### src/rtl/time_pkg.sv
// Shared types and constants for the time-of-day set controller.
// Field limits are kept as plain integers so every wrap is an explicit compare.
package time_pkg;

    typedef enum logic [1:0] {
        RUN     = 2'd0,
        SET_HR  = 2'd1,
        SET_MIN = 2'd2,
        COMMIT  = 2'd3
    } state_e;

    localparam int SEC_W   = 6;
    localparam int MIN_W   = 6;
    localparam int HR_W    = 5;
    localparam int FIELD_W = 6;

    localparam int SEC_MAX = 59;
    localparam int MIN_MAX = 59;
    localparam int HR_MAX  = 23;

    // Step a field by one, wrapping at 0 and at max_val.
    function automatic logic [FIELD_W-1:0] wrap_step(input logic [FIELD_W-1:0] val,
                                                     input logic [FIELD_W-1:0] max_val,
                                                     input logic               up);
        if (up) begin
            return (val == max_val) ? '0 : val + FIELD_W'(1);
        end
        return (val == '0) ? max_val : val - FIELD_W'(1);
    endfunction

endpackage

### src/rtl/time_set_ctrl_if.sv
// Bus between the set controller (master) and the sec/min/hr counter (slave):
// count enable, parallel load, and the live time fed back.
interface time_set_ctrl_if;
    import time_pkg::*;

    logic             cnt_en;
    logic             ld_en;
    logic [SEC_W-1:0] ld_sec;
    logic [MIN_W-1:0] ld_min;
    logic [HR_W-1:0]  ld_hr;
    logic [SEC_W-1:0] cur_sec;
    logic [MIN_W-1:0] cur_min;
    logic [HR_W-1:0]  cur_hr;

    modport master (
        output cnt_en, ld_en, ld_sec, ld_min, ld_hr,
        input  cur_sec, cur_min, cur_hr
    );

    modport slave (
        input  cnt_en, ld_en, ld_sec, ld_min, ld_hr,
        output cur_sec, cur_min, cur_hr
    );

endinterface

### src/rtl/tick_prescaler.sv
// Free-running divider: tick on the last count of each period, half on the
// last count of its first half. clr restarts the period from zero.
module tick_prescaler #(
    parameter int DIV = 100
) (
    input  logic clk,
    input  logic rst,
    input  logic clr,
    output logic tick,
    output logic half
);

    localparam int W = $clog2(DIV);
    localparam logic [W-1:0] LAST      = W'(DIV - 1);
    localparam logic [W-1:0] HALF_LAST = W'(DIV / 2 - 1);

    logic [W-1:0] pre_q, pre_d;

    always_comb begin
        if (clr || pre_q == LAST) begin
            pre_d = '0;
        end else begin
            pre_d = pre_q + W'(1);
        end
    end

    // NOTE: sequential state uses non-blocking assignments so every flop
    // samples the pre-edge value of the others, independent of block order.
    always_ff @(posedge clk or posedge rst) begin
        if (rst) begin
            pre_q <= '0;
        end else begin
            pre_q <= pre_d;
        end
    end

    assign tick = (pre_q == LAST);
    assign half = (pre_q == HALF_LAST);

endmodule

### src/rtl/time_set_ctrl.sv
// Front-panel set-time controller: 1 Hz count enable, hour/minute edit FSM
// with idle timeout, one-cycle commit load, and display/blink drive.
module time_set_ctrl
    import time_pkg::*;
#(
    parameter int TICK_DIV  = 100,
    parameter int TIMEOUT_S = 10
) (
    input  logic             clk,
    input  logic             rst,
    input  logic             key_mode,
    input  logic             key_inc,
    input  logic             key_dec,
    time_set_ctrl_if.master  bus,
    output logic [MIN_W-1:0] disp_min,
    output logic [HR_W-1:0]  disp_hr,
    output logic             blink_hr,
    output logic             blink_min,
    output logic [1:0]       mode
);

    localparam int IDLE_W = $clog2(TIMEOUT_S + 1);
    localparam logic [IDLE_W-1:0] IDLE_LAST = IDLE_W'(TIMEOUT_S - 1);

    state_e            state_q, state_d;
    logic [HR_W-1:0]   edit_hr_q, edit_hr_d;
    logic [MIN_W-1:0]  edit_min_q, edit_min_d;
    logic [IDLE_W-1:0] idle_q, idle_d;
    logic              phase_q, phase_d;

    logic tick, half;
    logic key_any, step_en, editing;

    // Seconds only ever load as zero; the live value is not needed here.
    logic unused_cur_sec;
    assign unused_cur_sec = ^bus.cur_sec;

    tick_prescaler #(.DIV(TICK_DIV)) u_pre (
        .clk  (clk),
        .rst  (rst),
        .clr  (state_q == COMMIT),
        .tick (tick),
        .half (half)
    );

    assign key_any = key_mode | key_inc | key_dec;
    assign step_en = key_inc ^ key_dec;
    assign editing = (state_q == SET_HR) || (state_q == SET_MIN);

    // NOTE: every variable gets a default before the case so no path leaves
    // it unassigned, which would otherwise infer a latch.
    always_comb begin
        state_d    = state_q;
        edit_hr_d  = edit_hr_q;
        edit_min_d = edit_min_q;
        idle_d     = idle_q;
        phase_d    = phase_q ^ (tick | half);

        unique case (state_q)
            RUN: begin
                if (key_mode) begin
                    state_d    = SET_HR;
                    edit_hr_d  = bus.cur_hr;
                    edit_min_d = bus.cur_min;
                    idle_d     = '0;
                end
            end
            SET_HR, SET_MIN: begin
                if (key_mode) begin
                    state_d = (state_q == SET_HR) ? SET_MIN : COMMIT;
                end else if (step_en) begin
                    if (state_q == SET_HR) begin
                        edit_hr_d = HR_W'(wrap_step(FIELD_W'(edit_hr_q), FIELD_W'(HR_MAX), key_inc));
                    end else begin
                        edit_min_d = wrap_step(edit_min_q, FIELD_W'(MIN_MAX), key_inc);
                    end
                end
                // Any key, even a cancelling inc+dec pair, restarts the idle window.
                if (key_any) begin
                    idle_d = '0;
                end else if (tick) begin
                    if (idle_q == IDLE_LAST) begin
                        state_d = RUN;
                        idle_d  = '0;
                    end else begin
                        idle_d = idle_q + IDLE_W'(1);
                    end
                end
            end
            COMMIT: begin
                state_d = RUN;
            end
            default: begin
                state_d = RUN;
            end
        endcase
    end

    always_ff @(posedge clk or posedge rst) begin
        if (rst) begin
            state_q    <= RUN;
            edit_hr_q  <= '0;
            edit_min_q <= '0;
            idle_q     <= '0;
            phase_q    <= 1'b0;
        end else begin
            state_q    <= state_d;
            edit_hr_q  <= edit_hr_d;
            edit_min_q <= edit_min_d;
            idle_q     <= idle_d;
            phase_q    <= phase_d;
        end
    end

    assign bus.cnt_en = tick && (state_q == RUN);
    assign bus.ld_en  = (state_q == COMMIT);
    assign bus.ld_sec = '0;
    assign bus.ld_min = edit_min_q;
    assign bus.ld_hr  = edit_hr_q;

    // Display is forced blank while reset is held, then tracks live time.
    assign disp_hr  = rst ? '0 : (editing ? edit_hr_q  : bus.cur_hr);
    assign disp_min = rst ? '0 : (editing ? edit_min_q : bus.cur_min);

    assign blink_hr  = (state_q == SET_HR)  && phase_q;
    assign blink_min = (state_q == SET_MIN) && phase_q;
    assign mode      = state_q;

endmodule

### src/flat_wrapper.sv
// flat-port wrapper written by rule: the top's interface ports become plain ports
module time_set_ctrl_flat import time_pkg::*;
#(
    parameter int TICK_DIV  = 100,
    parameter int TIMEOUT_S = 10
)
  (clk, rst, key_mode, key_inc, key_dec, disp_min, disp_hr, blink_hr, blink_min, mode, bus_cnt_en, bus_ld_en, bus_ld_sec, bus_ld_min, bus_ld_hr, bus_cur_sec, bus_cur_min, bus_cur_hr);
  time_set_ctrl_if bus_i ();
  input  logic clk;
  input  logic rst;
  input  logic key_mode;
  input  logic key_inc;
  input  logic key_dec;
  output logic [MIN_W-1:0] disp_min;
  output logic [HR_W-1:0] disp_hr;
  output logic blink_hr;
  output logic blink_min;
  output logic [1:0] mode;
  output wire logic [$bits(bus_i.cnt_en)-1:0] bus_cnt_en;
  output wire logic [$bits(bus_i.ld_en)-1:0] bus_ld_en;
  output wire logic [$bits(bus_i.ld_sec)-1:0] bus_ld_sec;
  output wire logic [$bits(bus_i.ld_min)-1:0] bus_ld_min;
  output wire logic [$bits(bus_i.ld_hr)-1:0] bus_ld_hr;
  input wire logic [$bits(bus_i.cur_sec)-1:0] bus_cur_sec;
  input wire logic [$bits(bus_i.cur_min)-1:0] bus_cur_min;
  input wire logic [$bits(bus_i.cur_hr)-1:0] bus_cur_hr;
  assign bus_cnt_en = bus_i.cnt_en;
  assign bus_ld_en = bus_i.ld_en;
  assign bus_ld_sec = bus_i.ld_sec;
  assign bus_ld_min = bus_i.ld_min;
  assign bus_ld_hr = bus_i.ld_hr;
  assign bus_i.cur_sec = bus_cur_sec;
  assign bus_i.cur_min = bus_cur_min;
  assign bus_i.cur_hr = bus_cur_hr;
  time_set_ctrl #(.TICK_DIV(TICK_DIV), .TIMEOUT_S(TIMEOUT_S)) u_core (.clk(clk), .rst(rst), .key_mode(key_mode), .key_inc(key_inc), .key_dec(key_dec), .bus(bus_i), .disp_min(disp_min), .disp_hr(disp_hr), .blink_hr(blink_hr), .blink_min(blink_min), .mode(mode));
endmodule
### config.mk
export PLATFORM = ihp-sg13g2
export DESIGN_NAME = time_set_ctrl_flat
export DESIGN_NICKNAME = d
export VERILOG_FILES = /design/src/rtl/time_pkg.sv /design/src/rtl/time_set_ctrl_if.sv /design/src/rtl/tick_prescaler.sv /design/src/rtl/time_set_ctrl.sv /design/src/flat_wrapper.sv
export SDC_FILE = /design/constraint.sdc
export NUM_CORES = 1
export LEC_CHECK = 0
export CELL_PAD_IN_SITES_DETAIL_PLACEMENT = 0
export CELL_PAD_IN_SITES_GLOBAL_PLACEMENT = 1
export CORE_MARGIN = 20
export CORE_UTILIZATION = 34
export CTS_CLUSTER_SIZE = 7
export DETAILED_ROUTE_END_ITERATION = 6
export DONT_BUFFER_PORTS = 1
export GPL_TIMING_DRIVEN = 0
export PLACE_DENSITY = 0.76
export SYNTH_ARGS = -nofsm -noshare
export SYNTH_HDL_FRONTEND = slang
export SYNTH_SLANG_ARGS = --single-unit
export TNS_END_PERCENT = 30
### constraint.sdc
create_clock -name clk -period 1 [get_ports clk]
set_input_delay 0.15 -clock clk [delete_from_list [all_inputs] [get_ports clk]]
set_output_delay 0.15 -clock clk [all_outputs]
set_load 0.05 [all_outputs]
**After elaboration in Yosys (flattened, before gate mapping)**

Index checks and enable logic that the tools add are counted.

- Flip-flop bits (word level): 25

- Mux-type cells: 44
- Reductions and logical operators: 13
- Equal/unequal tests: 14
- Bitwise gates (word level): 5
- $add $sub $neg: 6

Operators by type and width:

| kind | count |
|---|---|
| 6-bit two-way mux | 10 |
| 5-bit two-way mux | 10 |
| 4-bit two-way mux | 4 |
| 6-bit one-hot mux with 2 select lines | 1 |
| 1-bit two-way mux | 10 |
| 2-bit two-way mux | 5 |
| 5-bit one-hot mux with 2 select lines | 1 |
| 5-bit AND reduction | 2 |
| 4-bit one-hot mux with 2 select lines | 1 |
| 7-bit by 1-bit adder with 7-bit output (second input constant) | 1 |
| 7-bit by 6-bit == test with 1-bit output (second input constant) | 1 |
| 7-bit == test (second input constant) | 1 |
| 7-bit two-way mux | 1 |
| 6-bit by 1-bit adder with 6-bit output (second input constant) | 1 |
| 6-bit == test (second input constant) | 1 |
| 6-bit logical NOT | 1 |
| 2-bit inequality test (second input constant) | 3 |
| 2-bit one-hot mux with 3 select lines | 1 |
| 6-bit by 1-bit subtractor with 6-bit output (second input constant) | 1 |
| 5-bit by 1-bit adder with 5-bit output (second input constant) | 1 |
| 5-bit == test (second input constant) | 1 |
| 5-bit logical NOT | 1 |
| 5-bit by 1-bit subtractor with 5-bit output (second input constant) | 1 |
| 4-bit by 1-bit adder with 4-bit output (second input constant) | 1 |
| 13 further kinds | 21 |

**Longest topological paths before layout**

Gate-level depths: netlist of the first run.

- Word-level depth: 10
- Mapped depth: 7
- Depth with buffers taken out: 5

**By module**

A second synthesis of the first run with hierarchy kept.

- Cell total of the unflattened synthesis: 273
- Area total of the unflattened synthesis: 3779.2 um2

Modules (own cells, without submodules):

| module | instances | sequential area each (um2) | area an instance (um2) | cells an instance |
|---|---|---|---|---|
| time_set_ctrl | 1 | 881.8 | 3129.6 | 237 |
| tick_prescaler | 1 | 342.9 | 649.6 | 36 |

**Least setup slack after synthesis of the first run**

No wires, ideal clock.

- Path kind: reg2out
- From: register u_core.state_q[0] (netlist: u_core.mode[0])
- To: output disp_hr[1]
- Data arrival time: 1.308 ns
- Path buffers: 3
- Stages on the path, launching flop included: 8
- Setup slack: -0.458 ns
- Path through: dfrbpq_1 -> buf_2 -> nor2b_1 -> nor2_1 -> buf_2 -> buf_2 -> nand2_1 -> a21oi_1

- Longest elaborated chain between the ends: 4
- Elaborated cells between the ends (all ways): 5
- Classes of those cells: eq/ne: 2; mux: 2; reduce/logical: 1

RTL lines:

| item | line | source |
|---|---|---|
| start, declared | time_set_ctrl.sv:25 | `state_e state_q, state_d;` |
| start signal, assigned | time_set_ctrl.sv:107 | `state_q <= state_d;` |
| 2-bit by 1-bit == test with 1-bit output or 2-bit == test (tied branches) | time_set_ctrl.sv:48 | `assign editing = (state_q == SET_HR) \|\| (state_q == SET_MIN);` |
| 1-bit logical OR (*) | time_set_ctrl.sv:48 |  |
| 5-bit two-way mux (*) (2 in series) | time_set_ctrl.sv:122 | `assign disp_hr = rst ? '0 : (editing ? edit_hr_q : bus.cur_hr);` |
| end, declared | flat_wrapper.sv:15 | `output logic [HR_W-1:0] disp_hr;` |

Every way passes the cells marked *; elsewhere a longest branch is shown, timed or not.

**Worst setup path in the final report of the first run**

- From: register u_core.state_q[0] (netlist: u_core.mode[0])
- To: output disp_hr[3]

The elaborated chain is that of the path after synthesis.

==> results of run 1 <==
## timing repair
| item | 4_1_cts | 5_1_grt |
|---|---|---|
| pin swaps | 24 | 16 |
| setup buffers | 20 | 5 |
| setup endpoints to repair | 47 | 47 |
| hold buffers | 0 | 0 |
| gates resized for setup | 59 | 27 |
| cloned | 0 | 0 |
## flip-flops by register name, indices dropped and copies added, names as in the netlist
signal              cells
u_core.bus.ld_min       6
u_core.u_pre.pre_q      7
u_core.mode             2
u_core.bus.ld_hr        5
u_core.phase_q          1
u_core.idle_q           4
## worst max-delay path, cell delays in order (launching register included)
cell	delay [ns]
dfrbpq_2	0.26
buf_8	0.11
buf_16	0.07
nor2b_2	0.08
nor2_2	0.08
buf_8	0.09
buf_16	0.07
buf_16	0.06
buf_16	0.07
nand2_2	0.05
a21oi_2	0.21
## Yosys cell counts
master,instances,area (um2)
a21o_1,5,63.5
a21oi_1,24,218
a21oi_2,1,14.5
a221oi_1,2,29.0
a22oi_1,7,75.9
and2_1,7,63.5
and2_2,1,10.9
and4_1,3,43.5
buf_1,18,131
buf_2,4,36.3
buf_8,1,23.6
dfrbpq_1,25,1220
inv_1,15,81.6
mux2_1,1,18.1
nand2_1,34,247
nand2b_1,6,54.4
nand3_1,8,72.6
nand4_1,9,98.0
nor2_1,22,160
nor2_2,1,10.9
nor2b_1,7,63.5
nor2b_2,1,12.7
nor3_1,7,63.5
nor4_1,8,87.1
o21ai_1,28,254
or2_1,7,63.5
or3_1,4,50.8
tielo,1,7.26
xnor2_1,10,145
xor2_1,3,43.5
## worst max path at each step
stage	to	slack [ns]	depth (start not counted)
after global routing	disp_min[1]	-0.56	10
after floorplan	disp_hr[4]	-0.14	5
after global placement	u_core.u_pre.pre_q[1]$_DFF_PP0_	-0.36	2
after detailed placement	disp_hr[3]	-0.92	10
after CTS	disp_min[1]	-0.52	10
final	disp_hr[3]	-0.49	10
## layout by cell type (no fill, tap or decap), types with 10 or more instances in the layout
cell      netlist  final
dfrbpq_2        0     10
buf_1          18     37
a21oi_2         1     13
dfrbpq_1       25     15
buf_8           1     13
nor2_1         22     19
a21oi_1        24     12
xnor2_1        10     10
inv_1          15     17
o21ai_1        28     28
nand2_1        34     13
nand2_2         0     21
## per-layer routing
layer,vias up,part of all wire [%]
Metal5,-,0
Metal4,0,3.1
Metal3,50,46
Metal2,929,51
Metal1,1045,-
## cell type report
type	count	area [um2]	area share, %
Clock inverter	3	16.3	0.353
Buffer	23	327	7.07
Sequential cell	25	1240	26.9
Multi-Input combinational cell	206	2170	46.9
Tie cell	6	43.5	0.943
Inverter	15	87.1	1.89
Clock buffer	5	72.6	1.57
Timing Repair Buffer	43	664	14.4
## kinds of logic after synthesis
family | count (synthesis) | share of synthesized area [%]
multiplexers | 1 | 0.523
AO/OA/AOI/OAI | 67 | 18.9
flip-flops | 25 | 35.3
buffers and inverters | 38 | 7.85
XOR/XNOR | 13 | 5.44
AND/OR/NAND/NOR | 125 | 31.8
other | 1 | 0.209
## power breakdown
group,internal (mW),switching [mW]
logic,2.06,1.95
clock network,0.194,0.242
registers,1.87,0.687
## through the flow
stage          util, %  hold WS [ns]  total power, mW  std cells  setup TNS (ns)
2_1_floorplan        -         0.231             4.58        275           -3.70
3_3_place_gp      37.4         0.238             5.08        275          -16.28
3_5_place_dp      38.8         0.240             5.22        294          -24.00
4_1_cts           44.8        0.0315             6.64        322          -11.13
5_1_grt           46.6        0.0280             7.36        326          -13.23
6_report          46.6        0.0307             7.00        326          -10.89
==> summary.md, run 1 <==
| Metric | Value |
|---|---|
| CP required | 0.85 ns |
| Final Hold Fails | 0 |
| Post-layout nets | 347 |
| Vias | between 2000 and 2500 |
| Metal3 usage | between 10 and 15% |
| Tap Count | 0 |
| CP Launch Type | register |
| Htree depth | 2 |
| GRT overflow | 0 |
| Reg2Reg Depth | 11 |
| R2r setup slk | -0.37 ns |
| DRC | 0 |
| TritonCTS clock tree | done |
| First-pass GRT wire length | around 13000 um |
| Hold crit path type | in2reg |
| Cell Area, Synth | 3470 um2 |
| Clock Skews | between 0.008 and 0.009 ns |
| CORE AREA | around 10000 um2 |
| Yosys warns | 1 |
| Peak VDD IR | approximately 0.020 V |
| Worst slew margin | between 80% and 90% |
| Number of global-route vias before repair | between 2000 and 2500 |
| Die Height | 141 um |
| Setup crit start | u_core.mode[0]$_DFFE_PP0P_ |
| Worst setup slack after layout | -0.494 ns |
| Hold Crit Start | key_mode |
| CTS Sinks | 25 |
| Buffers added on ports | 0 |
| Area Overhead vs Synth | 33.2% |
| Fillers | approximately 600 |
| DP Area | approximately 3800 um2 |
| Lkg Pwr | about 360 nW |
| Slew Viols, Final | 0 |
| Reg-to-Reg End | u_core.bus.ld_hr[3]$_DFFE_PP0P_ |
| Worst Tran Pin Value | ~0.36 ns |
| Max-fanout violation count | 0 |
| Layout cell share with drive strength beyond 1 | 29.4% |
| Clock Latency Late Sink | 0.20 ns |
| Max-cap violation count | 0 |
| Root Buffer | buf_4 |
| Cells after Synth | 270 |
| Wire length on Metal3 | between 4000 and 5000 um |
| Drt pass-1 iters | 4 |
| Grt Metal2 use | 14.0% |
| Register area share after synthesis | 35.3% |
| Metal2 Wirelength | ~4500 um |
| Total CTS buffers | 5 |
| Metal4 wire length | 277 um |
| Setup Crit Path Kind | reg2out |
| Final Cycle Share | 149% |
| Cell Rows | 26 |
| Drt initial violations | around 170 |
| # IOs | 56 |
| DR vias/cell | just over 6 |
| Die width | 141 um |
| Fmax | roughly 670 MHz |
| Worst Hold Depth | 1 |
| Worst slack, placed | -0.920 ns |
| Ant diodes | 0 |
| Total GRT Usage | between 5 and 6% |
| Yosys cell types | 30 |
| Final WL | 8900 um |
| Clock-pin slew on the worst setup and hold paths | roughly 0.050 ns |
| Largest net degree at the start of global routing | 10 |
| RSZ-0062 raised after global routing | yes |
| Pwr Density | 1520 nW/um2 |
| Clock period minus worst slack | 1.49 ns |
| Crit path DAT | 1.34 ns |
| Final ANT Viol Nets | 0 |
| GRT busiest layer | Metal2 |
| CTS Buffer Depth | 2 |
| Routability cong. | roughly 0.53 |
| CP Max Fanout | 8 |
| # setup viols final | 39 |
| Detailed placement HPWL | ~6700 um |
| Synth Register Bits | 25 |
| Initial antenna violation count | 0 |
| Starting Density | between 30% and 40% |
| Full die area | a little under 20000 um2 |
| Fin area | approximately 4600 um2 |
| Mean Syn Cell Area | 12.8 um2 |
| Metal4 usage | less than 1% |
| Reg2reg start | u_core.mode[0]$_DFFE_PP0P_ |
| Outcome | finished, violations left |
| Hold Crit Endpoint | u_core.idle_q[0]$_DFFE_PP0P_ |
| Crit. End Element | output pin |
| Failing checks | negative setup slack |
| Wirelength per Cell | 27.3 um |
Note: power is estimated with default switching activity, not from simulation.
==> inputs of run 2 (changes only) <==
PLACE_DENSITY = 0.73   (was 0.76)
clock period = 1.4 ns   (was 1 ns; I/O delays follow)
==> summary.md, run 2 (synthesis results as in run 1) <==
| Metric | Value |
|---|---|
| Leading cell type in the layout, fill and taps excluded | buf_1 |
| Final Hold Fails | 0 |
| Peak per-stage delay on the critical path | approximately 0.26 ns |
| Top reg by flops | u_core.u_pre.pre_q |
| Wirelength per Cell | around 26 um |
| Tap Count | 0 |
| CP Launch Type | register |
| Drt initial violations | ~160 |
| # hold bufs at CTS | 0 |
| Reg area | ~1200 um2 |
| Total CTS buffers | 5 |
| Max FFs per register | 7 |
| CP required | ~1.2 ns |
| Max-fanout violation count | 0 |
| TritonCTS clock tree | done |
| Cell Rows | 26 |
| CTS Buffer Depth | 2 |
| Routability cong. | ~0.52 |
| R2r setup slk | roughly 0.010 ns |
| CP Max Fanout | 8 |
| CORE AREA | a little under 10000 um2 |
| DRC | 0 |
| Setup Crit Path Kind | reg2out |
| Total GRT Usage | roughly 5.8% |
| Root Buffer | buf_4 |
| Outcome | finished, violations left |
| # IOs | 56 |
| Initial antenna violation count | 0 |
| Ant diodes | 0 |
| Slew Viols, Final | 0 |
| Number of global-route vias before repair | 1994 |
| Setup crit start | u_core.mode[0]$_DFFE_PP0P_ |
| Multi-input gate area | 2100 um2 |
| Max-cap violation count | 0 |
| Clock period minus worst slack | 1.44 ns |
| Fillers | between 600 and 700 |
| DP Area | between 3000 and 4000 um2 |
| Vias | a little under 2000 |
| CTS Sinks | 25 |
| Die Height | between 100 and 150 um |
| Layout cell share with drive strength beyond 1 | between 15 and 20% |
| Reg2Reg Depth | 7 |
| Non-Filler Instances | 319 |
| Peak VDD IR | about 0.0055 V |
| Drt pass-1 iters | 4 |
| Final ANT Viol Nets | 0 |
| Clock Skews | between 0.002 and 0.0025 ns |
| Fmax | about 700 MHz |
| Most frequent cells in the layout | 46 x buf_1, 28 x o21ai_1, 21 x nor2_1, 21 x dfrbpq_1, 19 x nand2_1 |
| Total number of cells along the worst setup path | 8 |
| Full die area | ~20000 um2 |
| DR vias/cell | slightly above 6 |
| Pwr Density | 1020 nW/um2 |
| Reg2reg start | u_core.bus.ld_min[1]$_DFFE_PP0P_ |
| Final Cycle Share | 103% |
| Buf/Inv on CP | 4 |
| Reg-to-Reg End | u_core.bus.ld_min[5]$_DFFE_PP0P_ |
| Worst setup endpoint | disp_hr[1] |
| Crit path DAT | 1.23 ns |
| Lkg Pwr | about 370 nW |
| Fin area | 4130 um2 |
| Crit. End Element | output pin |
| Hold Crit Start | key_mode |
| Worst setup slack after layout | -0.0385 ns |
| Final WL | 8440 um |
| Hold crit path type | in2reg |
| RSZ-0062 raised after global routing | yes |
| Area Overhead vs Synth | 19.0% |
| CP max stage cell | dfrbpq_2 |
| Worst Tran Pin Value | around 0.37 ns |
| Failing checks | negative setup slack |
| Buffers added on ports | 0 |
| Htree depth | 2 |
| Die width | approximately 140 um |
| Starting Density | around a third |
| Post-Place Cells | slightly below 300 |
| Clock-pin slew on the worst setup and hold paths | 0.05 ns |
| Crit-path leading delay family | buffers and inverters |
| Worst-path cell chain | buf_8, nor2b_2, nor2_2, buf_8, buf_16, buf_16, nand2_2, a21oi_2 |
| First-pass GRT wire length | approximately 13000 um |
| # setup viols final | 10 |
| Clock Latency Late Sink | 0.19 ns |
| Worst slew margin | a little under nine tenths |
| Largest net degree at the start of global routing | 10 |
| Post-layout nets | 340 |
| Detailed placement HPWL | 6600 um |
| GRT overflow | 0 |
==> run 2: power breakdown <==
group          switching (mW)  internal (mW)  total [mW]
sequential              0.491           1.32        1.81
combinational            1.22          0.888        2.11
clock                   0.165          0.139       0.304
==> run 2: worst reg2reg max path, stage delays in order (launching register included) <==
cell,delay [ns]
dfrbpq_1,0.30
buf_1,0.12
buf_1,0.16
nor4_2,0.25
nor2b_1,0.16
xnor2_1,0.11
o21ai_1,0.07
a22oi_1,0.09
==> run 2: per-stage QoR <==
| step | power (mW) | worst slack [ns] | hold slack, ns | util, % | TNS, ns |
|---|---|---|---|---|---|
| 5_1_grt | 4.45 | -0.112 | 0.0902 | 41.7 | -1.19 |
| 3_3_place_gp | 3.38 | -0.449 | 0.280 | 35.7 | -4.02 |
| 4_1_cts | 4.22 | -0.175 | 0.0908 | 41.8 | -1.77 |
| 3_5_place_dp | 3.48 | -0.667 | 0.283 | 37.1 | -7.87 |
| 2_1_floorplan | 3.03 | -0.0880 | 0.267 | - | -0.484 |
| 6_report | 4.22 | -0.0385 | 0.0968 | 41.7 | -0.357 |
==> run 2: routing by layer <==
layer	track usage, %	wire (um)	up-vias	share of wire [%]
Metal4	0	126	0	1.5
Metal5	0	0	-	0
Metal2	14.5	4520	900	54
Metal3	9.40	3790	27	45
Metal1	-	-	1033	-
==> run 2: layout make-up <==
| cell class | instances | share of cell area (%) |
|---|---|---|
| Buffer | 23 | 6.24 |
| Clock inverter | 3 | 0.396 |
| Inverter | 15 | 1.98 |
| Multi-Input combinational cell | 206 | 50.9 |
| Clock buffer | 5 | 1.76 |
| Tie cell | 6 | 1.05 |
| Timing Repair Buffer | 36 | 7.87 |
| Sequential cell | 25 | 29.8 |
==> run 2: repair_timing <==
action,in CTS,in global routing
pin swaps,17,15
resized for setup,40,13
setup endpoints to repair,26,22
setup buffers,14,7
==> run 2: worst min-delay path by stage <==
stage	to	slack, ns	depth (start not counted)
detailed placement	u_core.phase_q$_DFF_PP0_	0.28	1
global placement	u_core.phase_q$_DFF_PP0_	0.28	1
CTS	u_core.idle_q[0]$_DFFE_PP0P_	0.09	1
finish	u_core.idle_q[0]$_DFFE_PP0P_	0.1	1
floorplan	u_core.u_pre.pre_q[0]$_DFF_PP0_	0.27	1
global route	u_core.idle_q[0]$_DFFE_PP0P_	0.09	1
==> inputs of run 3 (changes only) <==
ABC_AREA = 1   (was unset)
PLACE_DENSITY = 0.74   (was 0.73)
SLEW_MARGIN = 25   (was unset)
==> summary.md, run 3 <==
| Metric | Value |
|---|---|
| Outcome | finished, violations left |
| Failing checks | negative setup slack |
| Drt initial violations | 90 |
| Hold Crit Endpoint | u_core.bus.ld_hr[0]$_DFFE_PP0P_ |
| Post-synthesis mux area share | less than 1% |
| Total GRT Usage | 5.45% |
| Drt pass-1 iters | 4 |
| Max-cap violation count | 0 |
| Final design utilization | between 40% and 50% |
| DP Area | 3530 um2 |
| CORE AREA | ~9300 um2 |
| Post-layout nets | around 330 |
| Worst Hold Depth | 2 |
| Peak VDD IR | 0.0146 V |
| Final Hold Fails | 0 |
| Reg2Reg Depth | 9 |
| Primary FF master, synth | dfrbpq_1 |
| Cell Rows | 25 |
| Post-Place Cells | approximately 290 |
| Total CTS buffers | 5 |
| Count leader, synth | nand2_1 |
| Clock Skews | 0.00663 ns |
| Power Internal | 2.73 mW |
| Routability cong. | ~0.5 |
| R2r setup slk | around 0.080 ns |
| Clock Latency Late Sink | ~0.2 ns |
| CTS Buffer Depth | 2 |
| Htree depth | 2 |
| Reg-to-Reg End | u_core.bus.ld_hr[4]$_DFFE_PP0P_ |
| Peak per-stage delay on the critical path | roughly 0.30 ns |
| Simple-Gate Fraction of Synth Area | between 30% and 40% |
| CP Launch Type | register |
| TritonCTS clock tree | done |
| Non-Filler Instances | roughly 300 |
| CP Max Fanout | 8 |
| Wirelength per Cell | approximately 25 um |
| # hold bufs at CTS | 0 |
| Setup TNS Final | -0.973 ns |
| Worst setup slack after layout | -0.131 ns |
| Cell Area, Synth | between 3000 and 4000 um2 |
| Comb power frac | around 55% |
| Final Cycle Share | 109% |
| Full die area | between 15000 and 20000 um2 |
| Crit. End Element | output pin |
| RSZ-0062 raised after global routing | yes |
| Tap Count | 0 |
| # IOs | 56 |
| Final ANT Viol Nets | 0 |
| Yosys cell types | 29 |
| CP required | about 1.2 ns |
| Worst slack, placed | -0.718 ns |
| XOR/XNOR share of the synthesized area | 3.90% |
| Max-fanout violation count | 0 |
| Fin area | just under 4000 um2 |
| Final WL | approximately 7600 um |
| Clock-pin slew on the worst setup and hold paths | approximately 0.050 ns |
| Mean Syn Cell Area | 12.4 um2 |
| Sequential power share | about two fifths |
| Area fraction of the dominant cell type after synthesis | a little over a third |
| Leading cell type in the layout, fill and taps excluded | nand2_1 |
| Pwr Density | between 1000 and 1500 nW/um2 |
| Yosys warns | 1 |
| Synth Register Bits | 25 |
| Post-synth top cells | 51 x nand2_1, 31 x inv_1, 28 x a21oi_1, 28 x nor2_1, 25 x dfrbpq_1 |
| Ant diodes | 0 |
| Die Height | 139 um |
| Largest family of logic cells by synthesized area | simple AND/OR/NAND/NOR gates |
| CP max stage cell | dfrbpq_2 |
| Most frequent cells in the layout | 43 x nand2_1, 33 x inv_1, 27 x nor2_1 |
| Worst-path cell chain | xor2_1, buf_2, inv_4, buf_8, buf_16, nor2_2, nor3_2 |
| Sw Share | 45.8% |
| Cells after Synth | 269 |
| Compound-Gate Fraction of Synth Area | between 10% and 20% |
| Max FFs per register | 7 |
| Area leader, netlist | dfrbpq_1 |
| Buf/Inv on CP | 4 |
| Reg2reg start | u_core.mode[0]$_DFFE_PP0P_ |
| Top reg by flops | u_core.u_pre.pre_q |
| Buffers added on ports | 0 |
| Worst slew margin | 82.1% |
| GRT overflow | 0 |
| Sw Pwr | between 2 and 2.5 mW |
| Synth area leaders | dfrbpq_1 37%, nand2_1 11%, a21oi_1 7.6%, nor2_1 6.1%, inv_1 5.0% |
| Largest net degree at the start of global routing | 9 |
| Hold crit path type | in2reg |
| Layout cell share with drive strength beyond 1 | 23.3% |
| # setup viols final | 11 |
| Crit-path leading delay family | simple AND/OR/NAND/NOR gates |
| Lkg Pwr | approximately 360 nW |
| Vias | about 1700 |
| Number of global-route vias before repair | 1814 |
| Crit path DAT | roughly 1.3 ns |
| Fmax | between 600 and 700 MHz |
| Detailed placement HPWL | between 5000 and 6000 um |
| Clock network power share | between 6 and 7% |
| Clock period minus worst slack | approximately 1.5 ns |
| Hold Crit Start | bus_cur_hr[0] |
| Area Overhead vs Synth | 16.7% |
| Setup Crit Path Kind | reg2out |
| Slew Viols, Final | 0 |
| Register area share after synthesis | a little over a third |
| DRC | 0 |
| Die width | roughly 140 um |
| Initial antenna violation count | 0 |
| Root Buffer | buf_4 |
| CTS Sinks | 25 |
| First-pass GRT wire length | approximately 12000 um |
| DR vias/cell | roughly 5.7 |
| Starting Density | between 30% and 40% |
| Worst Tran Pin Value | 0.449 ns |
[run 3: cell types whose count changed in the layout (fill, tap and decap cells not counted), sizes merged, moves of 5 or more]
| cell | before | now |
|---|---|---|
| nand2 | 34 | 61 |
| buf | 64 | 39 |
| inv | 18 | 36 |
| nor2 | 23 | 33 |
| o21ai | 28 | 18 |
| nand4 | 9 | 1 |
| a21oi | 25 | 32 |
| nor4 | 8 | 1 |
| or2 | 7 | 0 |
| and2 | 8 | 2 |
| nor3 | 7 | 13 |
| a21o | 5 | 0 |
| nand2b | 6 | 1 |
[run 3: final cells by class]
cell class	count	area (um2)
sequential	25	1230
clock inverter	3	16.3
clock buffer	5	72.6
fill	601	5440
timing repair buffer	23	299
buffer	11	152
multi-input combinational	199	1900
tie	6	43.5
inverter	33	192
[run 3: cell families after synthesis]
kind of cell              count (synthesis)
xor gates and xnor gates                  9
other                                     1
buffers and inverters                    44
and+or+nand+nor                         136
AOI/OAI and AO/OA                        53
muxes                                     1
DFF                                      25
[run 3: what timing repair did]
action                     4_1_cts  5_1_grt
setup endpoints to repair       25       21
gates cloned                     0        0
pin swaps                       11        4
setup buffers                   10        2
resized for setup               33        7
[run 3: routing by layer]
| layer | vias to the layer above | routed length (um) | global-route usage (%) | part of all wire, % |
|---|---|---|---|---|
| Metal1 | 947 | - | - | - |
| Metal2 | 787 | 4180 | 13.8 | 55 |
| Metal3 | 14 | 3310 | 8.62 | 44 |
| Metal4 | 0 | 99 | 0 | 1.3 |
| Metal5 | - | 0 | 0 | 0 |
[run 3: worst max-delay path by stage]
stage,from,to,cells after the start
3_3_place_gp,u_core.mode[1]$_DFFE_PP0P_,disp_min[2],5
2_1_floorplan,u_core.mode[1]$_DFFE_PP0P_,disp_min[5],5
3_5_place_dp,u_core.mode[1]$_DFFE_PP0P_,disp_min[1],7
5_1_grt,u_core.mode[0]$_DFFE_PP0P_,disp_hr[0],7
4_1_cts,u_core.mode[0]$_DFFE_PP0P_,disp_hr[0],7
6_report,u_core.mode[1]$_DFFE_PP0P_,disp_hr[0],7
[run 3: per-stage QoR]
stage | hold slack (ns) | total power [mW]
after detailed placement | 0.290 | 4.15
after global placement | 0.285 | 4.05
after CTS | 0.143 | 5.11
after floorplan | 0.260 | 3.63
after global routing | 0.154 | 5.34
final | 0.149 | 5.03
[run 3: power groups by stage]
stage / Clock (mW) / Combinational, mW / Sequential [mW]
after floorplan: 0 / 1.79 / 1.84
after global routing: 0.343 / 3.02 / 1.98
after global placement: 0 / 2.12 / 1.93
after CTS: 0.321 / 2.85 / 1.94
after detailed placement: 0 / 2.21 / 1.94
final: 0.313 / 2.78 / 1.94
